`config.mk`:
```
export PLATFORM = asap7
export DESIGN_NAME = loop_bw_sequencer
export DESIGN_NICKNAME = d
export VERILOG_FILES = /design/src/rtl/loop_ctrl_pkg.sv /design/src/rtl/run_counter.sv /design/src/rtl/loop_bw_sequencer.sv
export SDC_FILE = /design/constraint.sdc
export NUM_CORES = 1
export LEC_CHECK = 0
export BUFFER_PORTS_ARGS = -buffer_cell BUFx4_ASAP7_75t_R
export CAP_MARGIN = 20
export CORE_AREA = 1 1 14.3 14.5
export CORNER = BC
export CTS_CLUSTER_DIAMETER = 5
export CTS_CLUSTER_SIZE = 28
export DETAILED_ROUTE_END_ITERATION = 6
export DIE_AREA = 0 0 15.3 15.5
export PLACE_DENSITY = 0.6
export SYNTH_ARGS = -nofsm -noshare
export SYNTH_HDL_FRONTEND = slang
export SYNTH_SLANG_ARGS = --single-unit
```
`constraint.sdc`:
```
# times in ps, capacitances in fF
create_clock -name clk -period 480 [get_ports clk]
set_input_delay 72 -clock clk [delete_from_list [all_inputs] [get_ports clk]]
set_output_delay 72 -clock clk [all_outputs]
set_load 2 [all_outputs]
```
`src/rtl/loop_ctrl_pkg.sv`:
```
// Shared loop-control definitions for the bandwidth sequencer and the lead/lag gain stages.
//   seq_state_e : sequencer state encoding (IDLE=0, ACQ=1, TRACK=2)
//   StepWidth   : width of the acqTrackControl narrowing step
package loop_ctrl_pkg;

  localparam int unsigned StepWidth = 2;

  typedef enum logic [1:0] {
    StIdle  = 2'd0,
    StAcq   = 2'd1,
    StTrack = 2'd2
  } seq_state_e;

endpackage

```
`src/rtl/run_counter.sv`:
```
// Saturating consecutive-event counter.
//   clk, reset : clock, synchronous active-high reset
//   clk_en_i   : sample strobe; counting only happens on it
//   clr_i      : synchronous clear, independent of clk_en_i, highest priority
//   event_i    : sampled event; a 0 sample clears the run
//   thresh_i   : run length that raises hit_o; 0 behaves as 1
//   hit_o      : this sample completes a run of at least thresh_i events (combinational)
module run_counter #(
  parameter int unsigned Width = 8
) (
  input  logic             clk,
  input  logic             reset,
  input  logic             clk_en_i,
  input  logic             clr_i,
  input  logic             event_i,
  input  logic [Width-1:0] thresh_i,
  output logic             hit_o
);

  logic [Width-1:0] count_q, count_d;
  logic [Width-1:0] count_inc;
  logic [Width-1:0] thresh_eff;

  always_comb begin
    count_inc  = (&count_q) ? count_q : count_q + 1'b1;
    thresh_eff = (thresh_i == '0) ? Width'(1) : thresh_i;
    // >= so a threshold lowered below the current run fires on the next sample
    hit_o      = clk_en_i && event_i && (count_inc >= thresh_eff);

    count_d = count_q;
    if (clr_i) begin
      count_d = '0;
    end else if (clk_en_i) begin
      count_d = event_i ? count_inc : '0;
    end
  end

  always_ff @(posedge clk) begin
    if (reset) begin
      count_q <= '0;
    end else begin
      count_q <= count_d;
    end
  end

endmodule

```
`src/rtl/loop_bw_sequencer.sv`:
```
// Acquisition/track bandwidth sequencer for the carrier/symbol loop filters.
// Holds full acquisition bandwidth until lock is stable, then narrows the loop in
// dwell-timed steps; falls back to acquisition on a sustained loss of lock.
//   clk, reset      : clock, synchronous active-high reset
//   clkEn           : loop sample strobe qualifying all counting
//   enable          : low forces IDLE
//   forceAcq        : software restart into ACQ
//   lockDetect      : lock indicator
//   lockCount       : locked-sample run to enter TRACK (0 as 1)
//   unlockCount     : unlocked-sample run to leave TRACK (0 as 1)
//   dwellCount      : clkEn samples per bandwidth step (0 disables stepping)
//   maxStep         : deepest narrowing step allowed
//   track           : high in TRACK
//   acqTrackControl : current narrowing step
//   seqState        : IDLE=0, ACQ=1, TRACK=2
//   stepPulse       : one-clk pulse whenever track or acqTrackControl changes
module loop_bw_sequencer
  import loop_ctrl_pkg::*;
#(
  parameter int unsigned DWELL_WIDTH = 16,
  parameter int unsigned RUN_WIDTH   = 8
) (
  input  logic                   clk,
  input  logic                   reset,
  input  logic                   clkEn,
  input  logic                   enable,
  input  logic                   forceAcq,
  input  logic                   lockDetect,
  input  logic [RUN_WIDTH-1:0]   lockCount,
  input  logic [RUN_WIDTH-1:0]   unlockCount,
  input  logic [DWELL_WIDTH-1:0] dwellCount,
  input  logic [StepWidth-1:0]   maxStep,
  output logic                   track,
  output logic [StepWidth-1:0]   acqTrackControl,
  output logic [1:0]             seqState,
  output logic                   stepPulse
);

  seq_state_e             seq_q, seq_d;
  logic [StepWidth-1:0]   step_q, step_d;
  logic                   track_q, track_d;
  logic                   pulse_q, pulse_d;
  logic [DWELL_WIDTH-1:0] dwell_q, dwell_d;
  logic [DWELL_WIDTH:0]   dwell_inc;

  logic lock_hit, unlock_hit;
  logic lock_clr, unlock_clr;

  // Runs only accumulate in their own state and restart on any exit.
  assign lock_clr   = forceAcq || !enable || (seq_q != StAcq) || lock_hit;
  assign unlock_clr = forceAcq || !enable || (seq_q != StTrack) || unlock_hit;

  run_counter #(
    .Width (RUN_WIDTH)
  ) u_lock_run (
    .clk      (clk),
    .reset    (reset),
    .clk_en_i (clkEn),
    .clr_i    (lock_clr),
    .event_i  (lockDetect),
    .thresh_i (lockCount),
    .hit_o    (lock_hit)
  );

  run_counter #(
    .Width (RUN_WIDTH)
  ) u_unlock_run (
    .clk      (clk),
    .reset    (reset),
    .clk_en_i (clkEn),
    .clr_i    (unlock_clr),
    .event_i  (!lockDetect),
    .thresh_i (unlockCount),
    .hit_o    (unlock_hit)
  );

  always_comb begin
    seq_d     = seq_q;
    step_d    = step_q;
    track_d   = track_q;
    dwell_d   = dwell_q;
    dwell_inc = {1'b0, dwell_q} + 1'b1;

    if (forceAcq || !enable) begin
      seq_d   = forceAcq ? StAcq : StIdle;
      step_d  = '0;
      track_d = 1'b0;
      dwell_d = '0;
    end else begin
      unique case (seq_q)
        StIdle: begin
          seq_d = StAcq;
        end
        StAcq: begin
          if (lock_hit) begin
            seq_d   = StTrack;
            track_d = 1'b1;
            step_d  = '0;
            dwell_d = '0;
          end
        end
        StTrack: begin
          // Loss-of-lock exit outranks both the clamp and a coincident dwell expiry.
          if (unlock_hit) begin
            seq_d   = StAcq;
            track_d = 1'b0;
            step_d  = '0;
            dwell_d = '0;
          end else if (maxStep < step_q) begin
            step_d  = maxStep;
            dwell_d = '0;
          end else if (clkEn && (dwellCount != '0) && (step_q < maxStep)) begin
            if (dwell_inc >= {1'b0, dwellCount}) begin
              step_d  = step_q + 1'b1;
              dwell_d = '0;
            end else begin
              dwell_d = dwell_inc[DWELL_WIDTH-1:0];
            end
          end
        end
        default: begin
          seq_d   = StIdle;
          step_d  = '0;
          track_d = 1'b0;
          dwell_d = '0;
        end
      endcase
    end

    pulse_d = (track_d != track_q) || (step_d != step_q);
  end

  always_ff @(posedge clk) begin
    if (reset) begin
      seq_q   <= StIdle;
      step_q  <= '0;
      track_q <= 1'b0;
      pulse_q <= 1'b0;
      dwell_q <= '0;
    end else begin
      seq_q   <= seq_d;
      step_q  <= step_d;
      track_q <= track_d;
      pulse_q <= pulse_d;
      dwell_q <= dwell_d;
    end
  end

  assign track           = track_q;
  assign acqTrackControl = step_q;
  assign seqState        = seq_q;
  assign stepPulse       = pulse_q;

endmodule

```
[Yosys cells after proc, flatten, opt, wreduce, memory -nomap -nowiden]
Index checks and enable logic that the tools add are counted.
Storage, ports and cells
  register bits: 38
  input port bits: 40
  logic and storage cells: 80
Cells by class
  add/subtract/negate cells: 4
  order comparisons: 5
  equal/unequal tests: 10
  multiplexer cells: 28
  bitwise logic cells: 1
  reductions and logical operators: 25
Operators with widths (count)
  2-to-1 mux 16 bit: 5
  2-to-1 mux 8 bit: 6
  case mux 16 bit (3 select lines): 1
  2-to-1 mux 2 bit: 9
  adder 16 x 1 -> 17 bit (second input constant): 1
  greater-or-equal comparator 17 x 16 -> 1 bit: 1
  adder 8 x 1 -> 8 bit (second input constant): 2
  greater-or-equal comparator 8 bit: 2
  logical NOT 8 bit: 2
  AND reduction 8 bit: 2
  nonzero test 16 bit: 1
  case mux 2 bit (3 select lines): 2
  logical AND 1 bit: 6
  logical OR 1 bit: 6
  inequality test 3 bit (second input constant): 2
  OR reduction 2 bit: 3
  less-than comparator 2 bit: 2
  2-to-1 mux 1 bit: 4
  inequality test 2 bit (second input constant): 2
  inequality test 4 bit (second input constant): 1
  case mux 1 bit (3 select lines): 1
  AND reduction 3 bit: 1
  adder 2 x 1 -> 2 bit (second input constant): 1
  equality test 2 x 1 -> 1 bit (second input constant): 1
  8 further kinds: 9

[Longest topological paths before layout]
Gate-level depths: netlist of run 1.
  word-level depth: 10
  gate-level depth with buffers: 14
  depth with buffers taken out: 10

[By module]
From an unflattened synthesis of run 1, not the netlist that was laid out.
Unflattened totals
  cell total of the unflattened synthesis: 529
  area, all modules: 60.347 um^2
By module, submodules not included
  loop_bw_sequencer: times used 1, cells an instance 299, area an instance 33.694 um^2, seq. area each 6.415 um^2
  run_counter: times used 2, cells an instance 115, area an instance 13.326 um^2, seq. area each 2.333 um^2

[Worst setup path before layout of run 1]
OpenSTA, ideal clock, no wires.
  path kind: input -> register
  start: input dwellCount[8]
  end: register pulse_q (netlist: stepPulse)
  data arrival time: 323.2 ps
  required time: 464.9 ps
  slack: 141.6 ps
  stages on the path: 11
  cells stage by stage: BUFx2 > OR4x1 > OR5x1 > OR4x1 > AND2x2 > OA211x2 > AO32x1 > OA211x2 > AOI221x1 > XNOR2x1 > OA31x2
On the way
  longest elaborated chain between the ends: 10
  elaborated cells on any way between the ends: 12
  classes of those cells: order compare: 1; eq/ne: 1; mux: 6; reduce/logical: 4
RTL lines
  from (decl): line loop_bw_sequencer.sv:31  | input logic [DWELL_WIDTH-1:0] dwellCount,
  parallel branches: the longest is 3 deep, another holds greater-or-equal comparator 17 x 16 -> 1 bit
  2-to-1 mux 2 bit (*): line loop_bw_sequencer.sv:112  | end else if (clkEn && (dwellCount != '0) && (step_q < maxStep)) begin
  2-to-1 mux 2 bit (*): line loop_bw_sequencer.sv:109  | end else if (maxStep < step_q) begin
  2-to-1 mux 2 bit (*): line loop_bw_sequencer.sv:104  | if (unlock_hit) begin
  case mux 2 bit (3 select lines) (*): line loop_bw_sequencer.sv:90  | unique case (seq_q)
  2-to-1 mux 2 bit (*): line loop_bw_sequencer.sv:84  | if (forceAcq || !enable) begin
  inequality test 2 bit (*): line loop_bw_sequencer.sv:130  | pulse_d = (track_d != track_q) || (step_d != step_q);
  logical OR 1 bit (*): line loop_bw_sequencer.sv:130
  to (signal assigned): line loop_bw_sequencer.sv:144  | pulse_q <= pulse_d;
  to (decl): line loop_bw_sequencer.sv:42  | logic pulse_q, pulse_d;
Mark *: on every way between the ends.
A chain may end at the register's enable or synchronous reset.

[Final worst setup path of run 1]
  start: register dwell_q[0]
  end: register dwell_q[1]
On the way
  longest elaborated chain between the ends: 7
RTL lines
  from (decl): line loop_bw_sequencer.sv:43  | logic [DWELL_WIDTH-1:0] dwell_q, dwell_d;
  from (signal assigned): line loop_bw_sequencer.sv:145  | dwell_q <= dwell_d;
  adder 16 x 1 -> 17 bit (*): line loop_bw_sequencer.sv:82  | dwell_inc = {1'b0, dwell_q} + 1'b1;
  greater-or-equal comparator 17 x 16 -> 1 bit: line loop_bw_sequencer.sv:113  | if (dwell_inc >= {1'b0, dwellCount}) begin
  2-to-1 mux 16 bit (*): line loop_bw_sequencer.sv:113
  2-to-1 mux 16 bit (*): line loop_bw_sequencer.sv:112
  2-to-1 mux 16 bit (*): line loop_bw_sequencer.sv:109
  2-to-1 mux 16 bit (*): line loop_bw_sequencer.sv:104
  case mux 16 bit (3 select lines) (*): line loop_bw_sequencer.sv:90
Mark *: on every way between the ends. The rest lies on a longest branch, timed or not. The select of a mux whose other input is x is not followed.

==> results of run 1 <==
[stage by stage]
stage	total power, mW	setup WS [ps]	instance area (sq um)	hold slack, ps
2_1_floorplan	0.1505	141.6	59.05	44.81
3_3_place_gp	0.1688	101.9	63.64	47.19
3_5_place_dp	0.1692	96.60	63.64	48.05
4_1_cts	0.2814	100.5	64.92	35.20
5_1_grt	0.2870	86.50	64.92	34.40
6_report	0.2802	97.45	64.92	36.84
[worst register-to-register path: stages, from the launching register on]
cell	delay, ps
DFFHQNx1	60
OR5x1	62
OR4x1	52
OA222x2	33
OA21x2	13
AO21x1	18
AO21x1	20
AO221x1	42
BUFx3	31
INVx1	13
AO21x1	15
AO32x1	18
[synth_stat cells, drive strengths merged (3+ instances only)]
library cell  instances
XNOR2                12
NAND2                20
INV                  59
AOI221                4
OR3                  27
OAI21                13
OA211                11
OR2                  15
AOI211                5
AO22                  5
AO211                 4
NOR2                 31
BUF                  35
AND5                  3
AND3                 33
AOI21                12
NAND3                 3
OA31                  5
OA21                 42
AO32                  9
OR5                  11
OR4                  21
AO21                 45
OAI22                 9
AO221                 3
AND2                 27
AND4                  3
DFFHQN               38
AO31                  6
[state kept, by name, summed over array words and instances (netlist names)]
name and flops:
acqTrackControl 2, stepPulse 1, dwell_q 16, u_unlock_run.count_q 8, track 1, u_lock_run.count_q 8
seqState 2
[power by group]
group          internal [mW]  total, mW  switching (mW)  leakage [nW]
clock                 0.0683      0.116          0.0473          1.15
sequential             0.119      0.119        0.000379          6.26
combinational         0.0230     0.0454          0.0224          33.7
total                  0.210      0.280          0.0701          41.1
[metal layers]
metal | vias up | global-route usage, % | part of all wire, %
M7 | - | 0 | 0
M6 | 0 | 0 | 0
M5 | 0 | 1.316 | 2.3
M4 | 28 | 1.706 | 6.8
M3 | 195 | 12.96 | 50
M2 | 2676 | 14.68 | 41
M1 | 1922 | - | -
[worst min-delay path by stage]
stage | start | cells past startpoint | slack [ps] | endpoint
2_1_floorplan | track | 2 | 45 | track
3_3_place_gp | track | 2 | 47 | track
3_5_place_dp | track | 2 | 48 | track
4_1_cts | reset | 2 | 35 | track
5_1_grt | reset | 2 | 34 | track
6_report | reset | 2 | 37 | track
[layout make-up]
class                      instances  area [sq um]
inverter                          59         2.595
clock inverter                     1        0.1021
timing repair buffer              47         4.768
tap                               98         2.858
clock buffer                       7         1.181
sequential                        38         11.08
fill                             855         110.1
multi-input combinational        388         42.34
[kinds of logic after synthesis]
logic type / Yosys count
fa+ha+maj: 1
buf+inv: 94
compound gates: 178
simple gates: 196
xor+xnor: 13
flops: 38
==> qor.yml, run 1 <==
run_status:
  status: "finished clean"
detailed_routing:
  antenna_left: 0
  wl_m4_microns: 84
  drc: 0
  drt_iter0_drc: 129
  vias: 4821
  detail_route.vias_per_cell: 7.556
  wl_m2_microns: 507
  routed_wl_microns: 1243
  wl_m3_microns: 622
  wire_per_inst_microns: 1.948
  drt-pass1-iter-count: 4
yosys:
  synth_seq_cells: 38
  netlist_instances: 520
  synth_compound_area_share_pct: 36.89
  avgSynthCellArea_sq_um: 0.1136
  synth_top_area_share_pct: 18.77
  synth_comb_area_leader: "compound AO/OA/AOI/OAI gates"
  synth-simple-area-share_pct: 31.04
  synth_area_sq_um: 59.05
  yosys_warnings: 1
  yosys.area_share.adder_pct: 0.2222
  synth_area_leaders: "DFFHQNx1 (19%), OA21x2 (7.3%), AO21x1 (6.7%)"
  synthXorXnorAreaFrac_pct: 3.556
  seq_area_frac_synth_pct: 18.77
  synthArstFlopShare_pct: 0
  synth.net_count: 560
  ys.flop_type: "DFFHQNx1"
  synth_top_area_cell: "DFFHQNx1"
  synth_cell_types: 40
setup_path:
  reg2reg_from: "dwell_q[0]"
  slowest_stage: "OR5x1"
  arrival_ps: 420
  reg2reg_slack_ps: 97
  crit_required_ps: 517
  critPathLaunchType: "flop"
  crit_family: "compound AO/OA/AOI/OAI gates"
  max_stage_delay_ps: 61
  cp_num_cells: 11
  crit_chain: "OR5x1, OR4x1, OA222x2, OA21x2, AO21x1, AO21x1, AO221x1, BUFx3, INVx1, AO21x1, AO32x1"
  path_class: "flop to flop"
  worst_path_most_repeated_cell: "AO21x1"
  cp-endpoint: "dwell_q[1]"
  critPathMaxFanout: 10
  setup.worst_path.end_class: "flop"
  crit_buf_inv: 2
  timing.rr.end: "dwell_q[1]"
  rr_worst_depth: 11
  startpoint: "dwell_q[0]"
floorplan:
  die_h_microns: 15.50
  std_cell_rows: 49
  start_util_pct: 33.74
  die_w_microns: 15.30
  io_pins: 46
  dieArea_sq_um: 237.2
  core_area_sq_um: 175.0
cts:
  clkTransAtPathRegs_ps: 21
  clkSinkCount: 38
  root_buffer: "BUFx4"
  clk_latency_ps: 44
  cts_buffers: 5
  cts_resized: 0
  clock_path_buffers: 2
  cts_setup_buffers: 0
  cts_hold_repair.buffers: 0
  cts_htree_levels: 2
  cts_tree: "built"
cells_and_area:
  n_antenna_cell: 0
  instances_no_fill: 638
  fin_nets: 579
  drive_gt1_share_pct: 34.07
  synthToLayoutAreaGrowth_pct: 9.951
  layout_common_cells: "INVx1 (58), BUFx4 (50), AO21x1 (45)"
  finish.utilization_pct: 37.09
  final_common_cell: "INVx1"
placed_design:
  place_hpwl_microns: 971.3
  placedCellCount: 630
  io_buffers: 45
  gp_congestion: 0.5595
run:
  max_cap_violations: 0
sta:
  fmax_mhz: 2614
  post-route-period-util_pct: 79.70
  period_needed_ps: 382.5
  finalHoldViolations: 0
  slew_headroom_pct: 58.70
  setup_viol: 0
  slew_violations: 0
  worstMarginPinSlew_ps: 132.2
  skew_ps: 3.518
  rsz0062_at_grt: "false"
  finalSetupTns_ps: 0
grt:
  grt_pass1_vias: 4417
  grt_pass1_wl_microns: 2026
  grt.overflow.total: 0
  grt_max_degree: 26
  grtUsageTotal_pct: 6.335
power_and_ir_drop:
  peakVddDrop_uv: 2366
  powerDensity_nw_per_um2: 4315
  power_leakage_nw: 41.10
hold_path:
  hp-class: "primary input to flop"
Power figures use the tool's default switching activity.
==> run 2: changes to the inputs <==
- ABC_AREA: default -> 1
- PLACE_DENSITY: 0.6 -> 0.62
- clock period: 480 -> 315 ps (I/O delays scaled with it)
==> run 2 against run 1 <==
Net effect:
- maximum frequency up 25%
- critical path depth up 4
- worst hold slack worse by 23 ps
- total power rose by 44%
- final area grew 9.5%
- non-clock buffer count up 49
- worst setup slack got worse by 88 ps
- largest cell class unchanged
==> qor.yml, run 2 <==
setup_path:
  worst_path_most_repeated_cell: "NOR2x1"
  crit_chain: "NOR2x2, NAND2x2, BUFx3, NOR3x1, NOR2x1, XOR2x2, NAND2x2, NOR2x1, NAND2x1, NOR2x1, NOR2x1, INVx1, BUFx3, OR5x1, AOI21x1"
  slowest_stage: "DFFHQNx1"
  path_class: "flop to flop"
  setup.worst_path.end_class: "flop"
  crit_family: "simple AND/OR/NAND/NOR gates"
  max_stage_delay_ps: 46
  critPathLaunchType: "flop"
  arrival_ps: 339
  crit_buf_inv: 3
  crit_required_ps: 348
  critPathMaxFanout: 4
placed_design:
  io_buffers: 45
  place_hpwl_microns: 1019
  pre_cts_ws_ps: -5.334
  placedInstanceArea_sq_um: 69.53
  gp_congestion: 0.5524
floorplan:
  die_w_microns: 15.30
  die_h_microns: 15.50
  std_cell_rows: 49
  dieArea_sq_um: 237.2
  core_area_sq_um: 175.0
  io_pins: 46
  start_util_pct: 33.59
sta:
  period_needed_ps: 305.8
  rsz0062_at_grt: "true"
  slew_violations: 0
  finalSetupTns_ps: 0
  setup_viol: 0
  post-route-period-util_pct: 97.07
  fmax_mhz: 3271
  skew_ps: 3.282
  slew_headroom_pct: 78.29
  setup_ws_ps: 9.243
  worstMarginPinSlew_ps: 69.48
  finalHoldViolations: 0
power_and_ir_drop:
  switching_share_pct: 30.36
  seqPwrFrac_pct: 46.2
  peakVddDrop_uv: 2054
  p_int_uw: 280.6
  power_frac_comb_pct: 26.9
  power_leakage_nw: 47.77
  switching_power_uw: 122.4
  powerDensity_nw_per_um2: 5671
  clock_power_share_pct: 26.9
yosys:
  synthArstFlopShare_pct: 0
  seq_area_frac_synth_pct: 18.84
  synth_top_area_cell: "DFFHQNx1"
  synth_area_sq_um: 58.80
  synth_seq_cells: 38
  ys.flop_type: "DFFHQNx1"
  yosys_warnings: 1
  synth_top_area_share_pct: 18.84
  synth_cell_types: 35
  netlist_instances: 530
  avgSynthCellArea_sq_um: 0.1109
  synth_area_leaders: "DFFHQNx1 (19%), OAI21x1 (9.5%), AOI21x1 (9.3%)"
  yosysMostFrequentCell: "INVx1"
  synth_commonest_cells: "INVx1 (93), NOR2x1 (58), NAND2x1 (54), OAI21x1 (48), AOI21x1 (47)"
  synth.net_count: 570
grt:
  grt_max_degree: 17
  grt.overflow.total: 0
  grt_pass1_vias: 4345
  grtUsageTotal_pct: 6.080
  grt_pass1_wl_microns: 1919
cells_and_area:
  largest_register: "dwell_q"
  final_common_cell: "INVx1"
  biggestRegsByFlops: "dwell_q (16), u_lock_run.count_q (8), u_unlock_run.count_q (8)"
  postLayoutCellArea_sq_um: 71.06
  fin_nets: 664
  synthToLayoutAreaGrowth_pct: 20.85
  drive_gt1_share_pct: 32.85
  largest_register_ffs: 16
  n_antenna_cell: 0
  layout_common_cells: "INVx1 (90), NOR2x1 (55), NAND2x1 (52)"
cts:
  clkSinkCount: 38
  cts_buffers: 5
  cts_htree_levels: 2
  clk_latency_ps: 42
  clock_path_buffers: 2
  cts_hold_repair.buffers: 0
  clkTransAtPathRegs_ps: 18
  cts_tree: "built"
  root_buffer: "BUFx4"
detailed_routing:
  drc: 0
  vias: 4468
  antenna_left: 0
  routed_wl_microns: 1151
  detail_route.vias_per_cell: 6.188
  drt_iter0_drc: 71
  wire_per_inst_microns: 1.594
  drt-pass1-iter-count: 3
run:
  max_cap_violations: 0
run_status:
  status: "finished clean"
hold_path:
  hp-class: "primary input to flop"
run 2: cell types whose count changed after synthesis, sizes merged, moves of 32 or more:
cell,before,now
AOI21,12,47
OA21,42,10
NOR2,31,68
OAI21,13,48
NAND2,20,67
INV,59,102
run 2: per-layer routing:
layer | track usage, % | vias to the layer above | routed length [microns]
M5 | 1.231 | 0 | 31
M4 | 1.216 | 24 | 66
M7 | 0 | - | 0
M1 | - | 1915 | -
M6 | 0 | 0 | 0
M2 | 14.19 | 2382 | 467
M3 | 12.68 | 147 | 586
run 2: final timing paths:
path | startpoint | end | slack, ps | depth (start not counted)
max | dwell_q[1] | dwell_q[9] | 9 | 15
min | reset | stepPulse | 13 | 2
max reg2reg | dwell_q[1] | dwell_q[9] | 9 | 15
min reg2reg | u_unlock_run.count_q[2] | u_unlock_run.count_q[2] | 50 | 2
run 2: area by class of cell:
type	count	area, sq um
clock inverters	1	0.07290
repair buffers	96	9.229
clock buffers	6	0.6269
flip-flops and latches	38	11.08
multi-input cells	381	42.53
fillers	890	104.0
well taps	98	2.858
inverters	102	4.666
run 2: power by group through the flow:
stage | sequential [mW] | combinational [mW] | clock (mW)
final | 0.186 | 0.108 | 0.108
after global routing | 0.186 | 0.113 | 0.117
after CTS | 0.186 | 0.107 | 0.111
after detailed placement | 0.193 | 0.107 | 0
after global placement | 0.193 | 0.106 | 0
after floorplan | 0.194 | 0.0726 | 0
run 2: stage by stage:
step | power (mW) | util (%) | cells | hold WS, ps
2_1_floorplan | 0.2662 | - | 530 | 41.98
3_3_place_gp | 0.2988 | 39.73 | 712 | 49.57
3_5_place_dp | 0.2999 | 39.73 | 712 | 49.88
4_1_cts | 0.4044 | 40.14 | 719 | 13.44
5_1_grt | 0.4168 | 40.60 | 722 | 13.13
6_report | 0.4030 | 40.60 | 722 | 13.38
run 2: logic make-up after synthesis:
logic type | after synthesis | share of synthesized area (%)
simple gates | 214 | 37.34
compound gates | 149 | 29.43
buf+inv | 111 | 9.521
flops | 38 | 18.84
xor+xnor | 17 | 4.637
fa+ha+maj | 1 | 0.2232
run 2: repair_timing:
item                       in CTS  in global routing
gates cloned                    0                  0
resized for setup               1                 12
pin swaps                       1                 14
setup endpoints to repair       4                 17
setup buffers                   0                  3
run 2: worst reg2reg max path, stage by stage (launching register included):
cell and delay (ps):
DFFHQNx1 46, NOR2x2 15, NAND2x2 17, BUFx3 20, NOR3x1 19, NOR2x1 19, XOR2x2 26, NAND2x2 11
NOR2x1 13, NAND2x1 13, NOR2x1 14, NOR2x1 9, INVx1 12, BUFx3 17, OR5x1 36, AOI21x1 10
==> run 3: changes to the inputs <==
==> constraint.sdc (replaced) <==
# times in ps, capacitances in fF
create_clock -name clk -period 315 [get_ports clk]
set_input_delay 63 -clock clk [delete_from_list [all_inputs] [get_ports clk]]
set_output_delay 63 -clock clk [all_outputs]
set_load 2 [all_outputs]
==> run 3 against run 2 <==
Net effect:
- largest cell class unchanged
- critical path type unchanged
- first-iteration DRC count fell by 68%
- critical endpoint is now dwell_q[1]
- core utilization rose by 0.96 points
- via count up 3.4%
- largest power group unchanged
==> qor.yml, run 3 (synthesis gave the netlist of run 2 again) <==
setup_path:
  crit_required_ps: 349
  crit_buf_inv: 4
  arrival_ps: 341
  critPathMaxFanout: 6
  max_stage_delay_ps: 42
  critPathLaunchType: "flop"
  slowest_stage: "DFFHQNx1"
  crit_chain: "NOR2x1, NAND2x2, NOR2x2, NAND2x2, INVx3, AOI21x1, OR2x2, OAI21x1, INVx1, OAI21x1, AOI21x1, OAI21x1, NAND2x1, INVx2, OAI21x1, BUFx3, AO21x1, AND3x2"
  crit_family: "simple AND/OR/NAND/NOR gates"
  setup.worst_path.end_class: "flop"
  path_class: "flop to flop"
  worst_path_most_repeated_cell: "OAI21x1"
placed_design:
  gp_congestion: 0.5633
  placedInstanceArea_sq_um: 69.59
  io_buffers: 45
  pre_cts_ws_ps: -3.354
  place_hpwl_microns: 1023
detailed_routing:
  drc: 0
  wl_m3_microns: 618
  wl_m4_microns: 73
  vias: 4619
  drt-pass1-iter-count: 2
  wire_per_inst_microns: 1.622
  detail_route.vias_per_cell: 6.276
  antenna_left: 0
  drt_iter0_drc: 23
  routed_wl_microns: 1194
  wl_m2_microns: 470
floorplan:
  core_area_sq_um: 175.0
  die_h_microns: 15.50
  die_w_microns: 15.30
  std_cell_rows: 49
  dieArea_sq_um: 237.2
  io_pins: 46
  start_util_pct: 33.59
cts:
  clock_path_buffers: 2
  clkSinkCount: 38
  cts_tree: "built"
  cts_htree_levels: 2
  clk_latency_ps: 42
  cts_buffers: 5
  clkTransAtPathRegs_ps: 18
  root_buffer: "BUFx4"
grt:
  grt_pass1_vias: 4414
  grt_max_degree: 17
  grtUsageTotal_pct: 6.209
  grt_pass1_wl_microns: 1965
  grt.overflow.total: 0
cells_and_area:
  n_antenna_cell: 0
  biggestRegsByFlops: "dwell_q (16), u_lock_run.count_q (8), u_unlock_run.count_q (8)"
  synthToLayoutAreaGrowth_pct: 23.70
  multi_input_area_sq_um: 42.84
  fin_nets: 678
  final_common_cell: "INVx1"
  largest_register: "dwell_q"
  layout_common_cells: "INVx1 (88), BUFx3 (61), NOR2x1 (53)"
  postLayoutCellArea_sq_um: 72.74
  largest_register_ffs: 16
  fillers: 911
  seqCellArea_sq_um: 11.08
  drive_gt1_share_pct: 35.11
run:
  max_cap_violations: 0
run_status:
  status: "finished clean"
hold_path:
  hp-class: "primary input to flop"
sta:
  post-route-period-util_pct: 97.52
  worstMarginPinSlew_ps: 69.11
  setup_ws_ps: 7.819
  finalHoldViolations: 0
  slew_violations: 0
  holdWs_ps: 29.68
  skew_ps: 2.688
  fmax_mhz: 3255
  slew_headroom_pct: 78.40
  setup_viol: 0
  period_needed_ps: 307.2
  rsz0062_at_grt: "true"
power_and_ir_drop:
  power_uw: 406.4
  powerDensity_nw_per_um2: 5587
  power_leakage_nw: 50.23
  peakVddDrop_uv: 1847
[run 3: changes by cell type in the layout (fill, tap and decap cells not counted)]
cell	delta
AND2x2	-1
AND2x4	+1
BUFx3	+13
BUFx6f	+1
INVx1	-2
INVx2	-2
INVx3	+4
NOR2x1	-2
NOR2x2	+2
NOR3x1	-1
NOR3x2	+1
[run 3: layout make-up]
class / instances / share of cell area (%)
clock buffers: 6 / 0.8619
clock inverters: 1 / 0.1002
inverters: 102 / 6.534
multi-input cells: 381 / 58.89
flip-flops and latches: 38 / 15.23
well taps: 98 / 3.929
repair buffers: 110 / 14.45
[run 3: layer usage]
layer	up-vias	part of all wire (%)	track usage, %
M1	1942	-	-
M2	2486	39	14.29
M3	166	52	13.01
M4	25	6.1	1.385
M5	0	2.6	1.248
M6	0	0	0
M7	-	0	0
[run 3: final timing paths]
check                             start     endpoint  slack (ps)  cells past startpoint
setup / recovery  u_lock_run.count_q[1]   dwell_q[1]           8                     18
hold reg to reg             dwell_q[11]  dwell_q[11]          50                      2
hold / removal                    reset    stepPulse          30                      2
setup reg to reg  u_lock_run.count_q[1]   dwell_q[1]           8                     18
[run 3: worst reg2reg max path, stage delays in order (launching register included)]
cell and delay [ps]:
DFFHQNx1 42, NOR2x1 15, NAND2x2 17, NOR2x2 15, NAND2x2 17, INVx3 11, AOI21x1 18, OR2x2 21
OAI21x1 10, INVx1 10, OAI21x1 10, AOI21x1 11, OAI21x1 10, NAND2x1 16, INVx2 8, OAI21x1 13
BUFx3 23, AO21x1 13, AND3x2 19
[run 3: through the flow]
step | TNS, ps | util (%) | cells
floorplan | -20.86 | - | 530
global placement | 0 | 39.76 | 712
detailed placement | -10.35 | 39.76 | 712
CTS | 0 | 40.16 | 719
global route | -10.17 | 41.56 | 736
finish | 0 | 41.56 | 736
[run 3: where the power goes]
group          leakage, nW  switching, mW  internal, mW
Clock                0.516         0.0622        0.0475
Combinational         43.5         0.0599        0.0506
Sequential            6.26        0.00222         0.184
Total                 50.2          0.124         0.282
[run 3: timing repair]
item | in CTS | in global routing
hold buffers | 0 | 0
gates cloned | 0 | 1
setup endpoints to repair | 1 | 17
pin swaps | 1 | 29
resized for setup | 0 | 22
setup buffers | 0 | 16
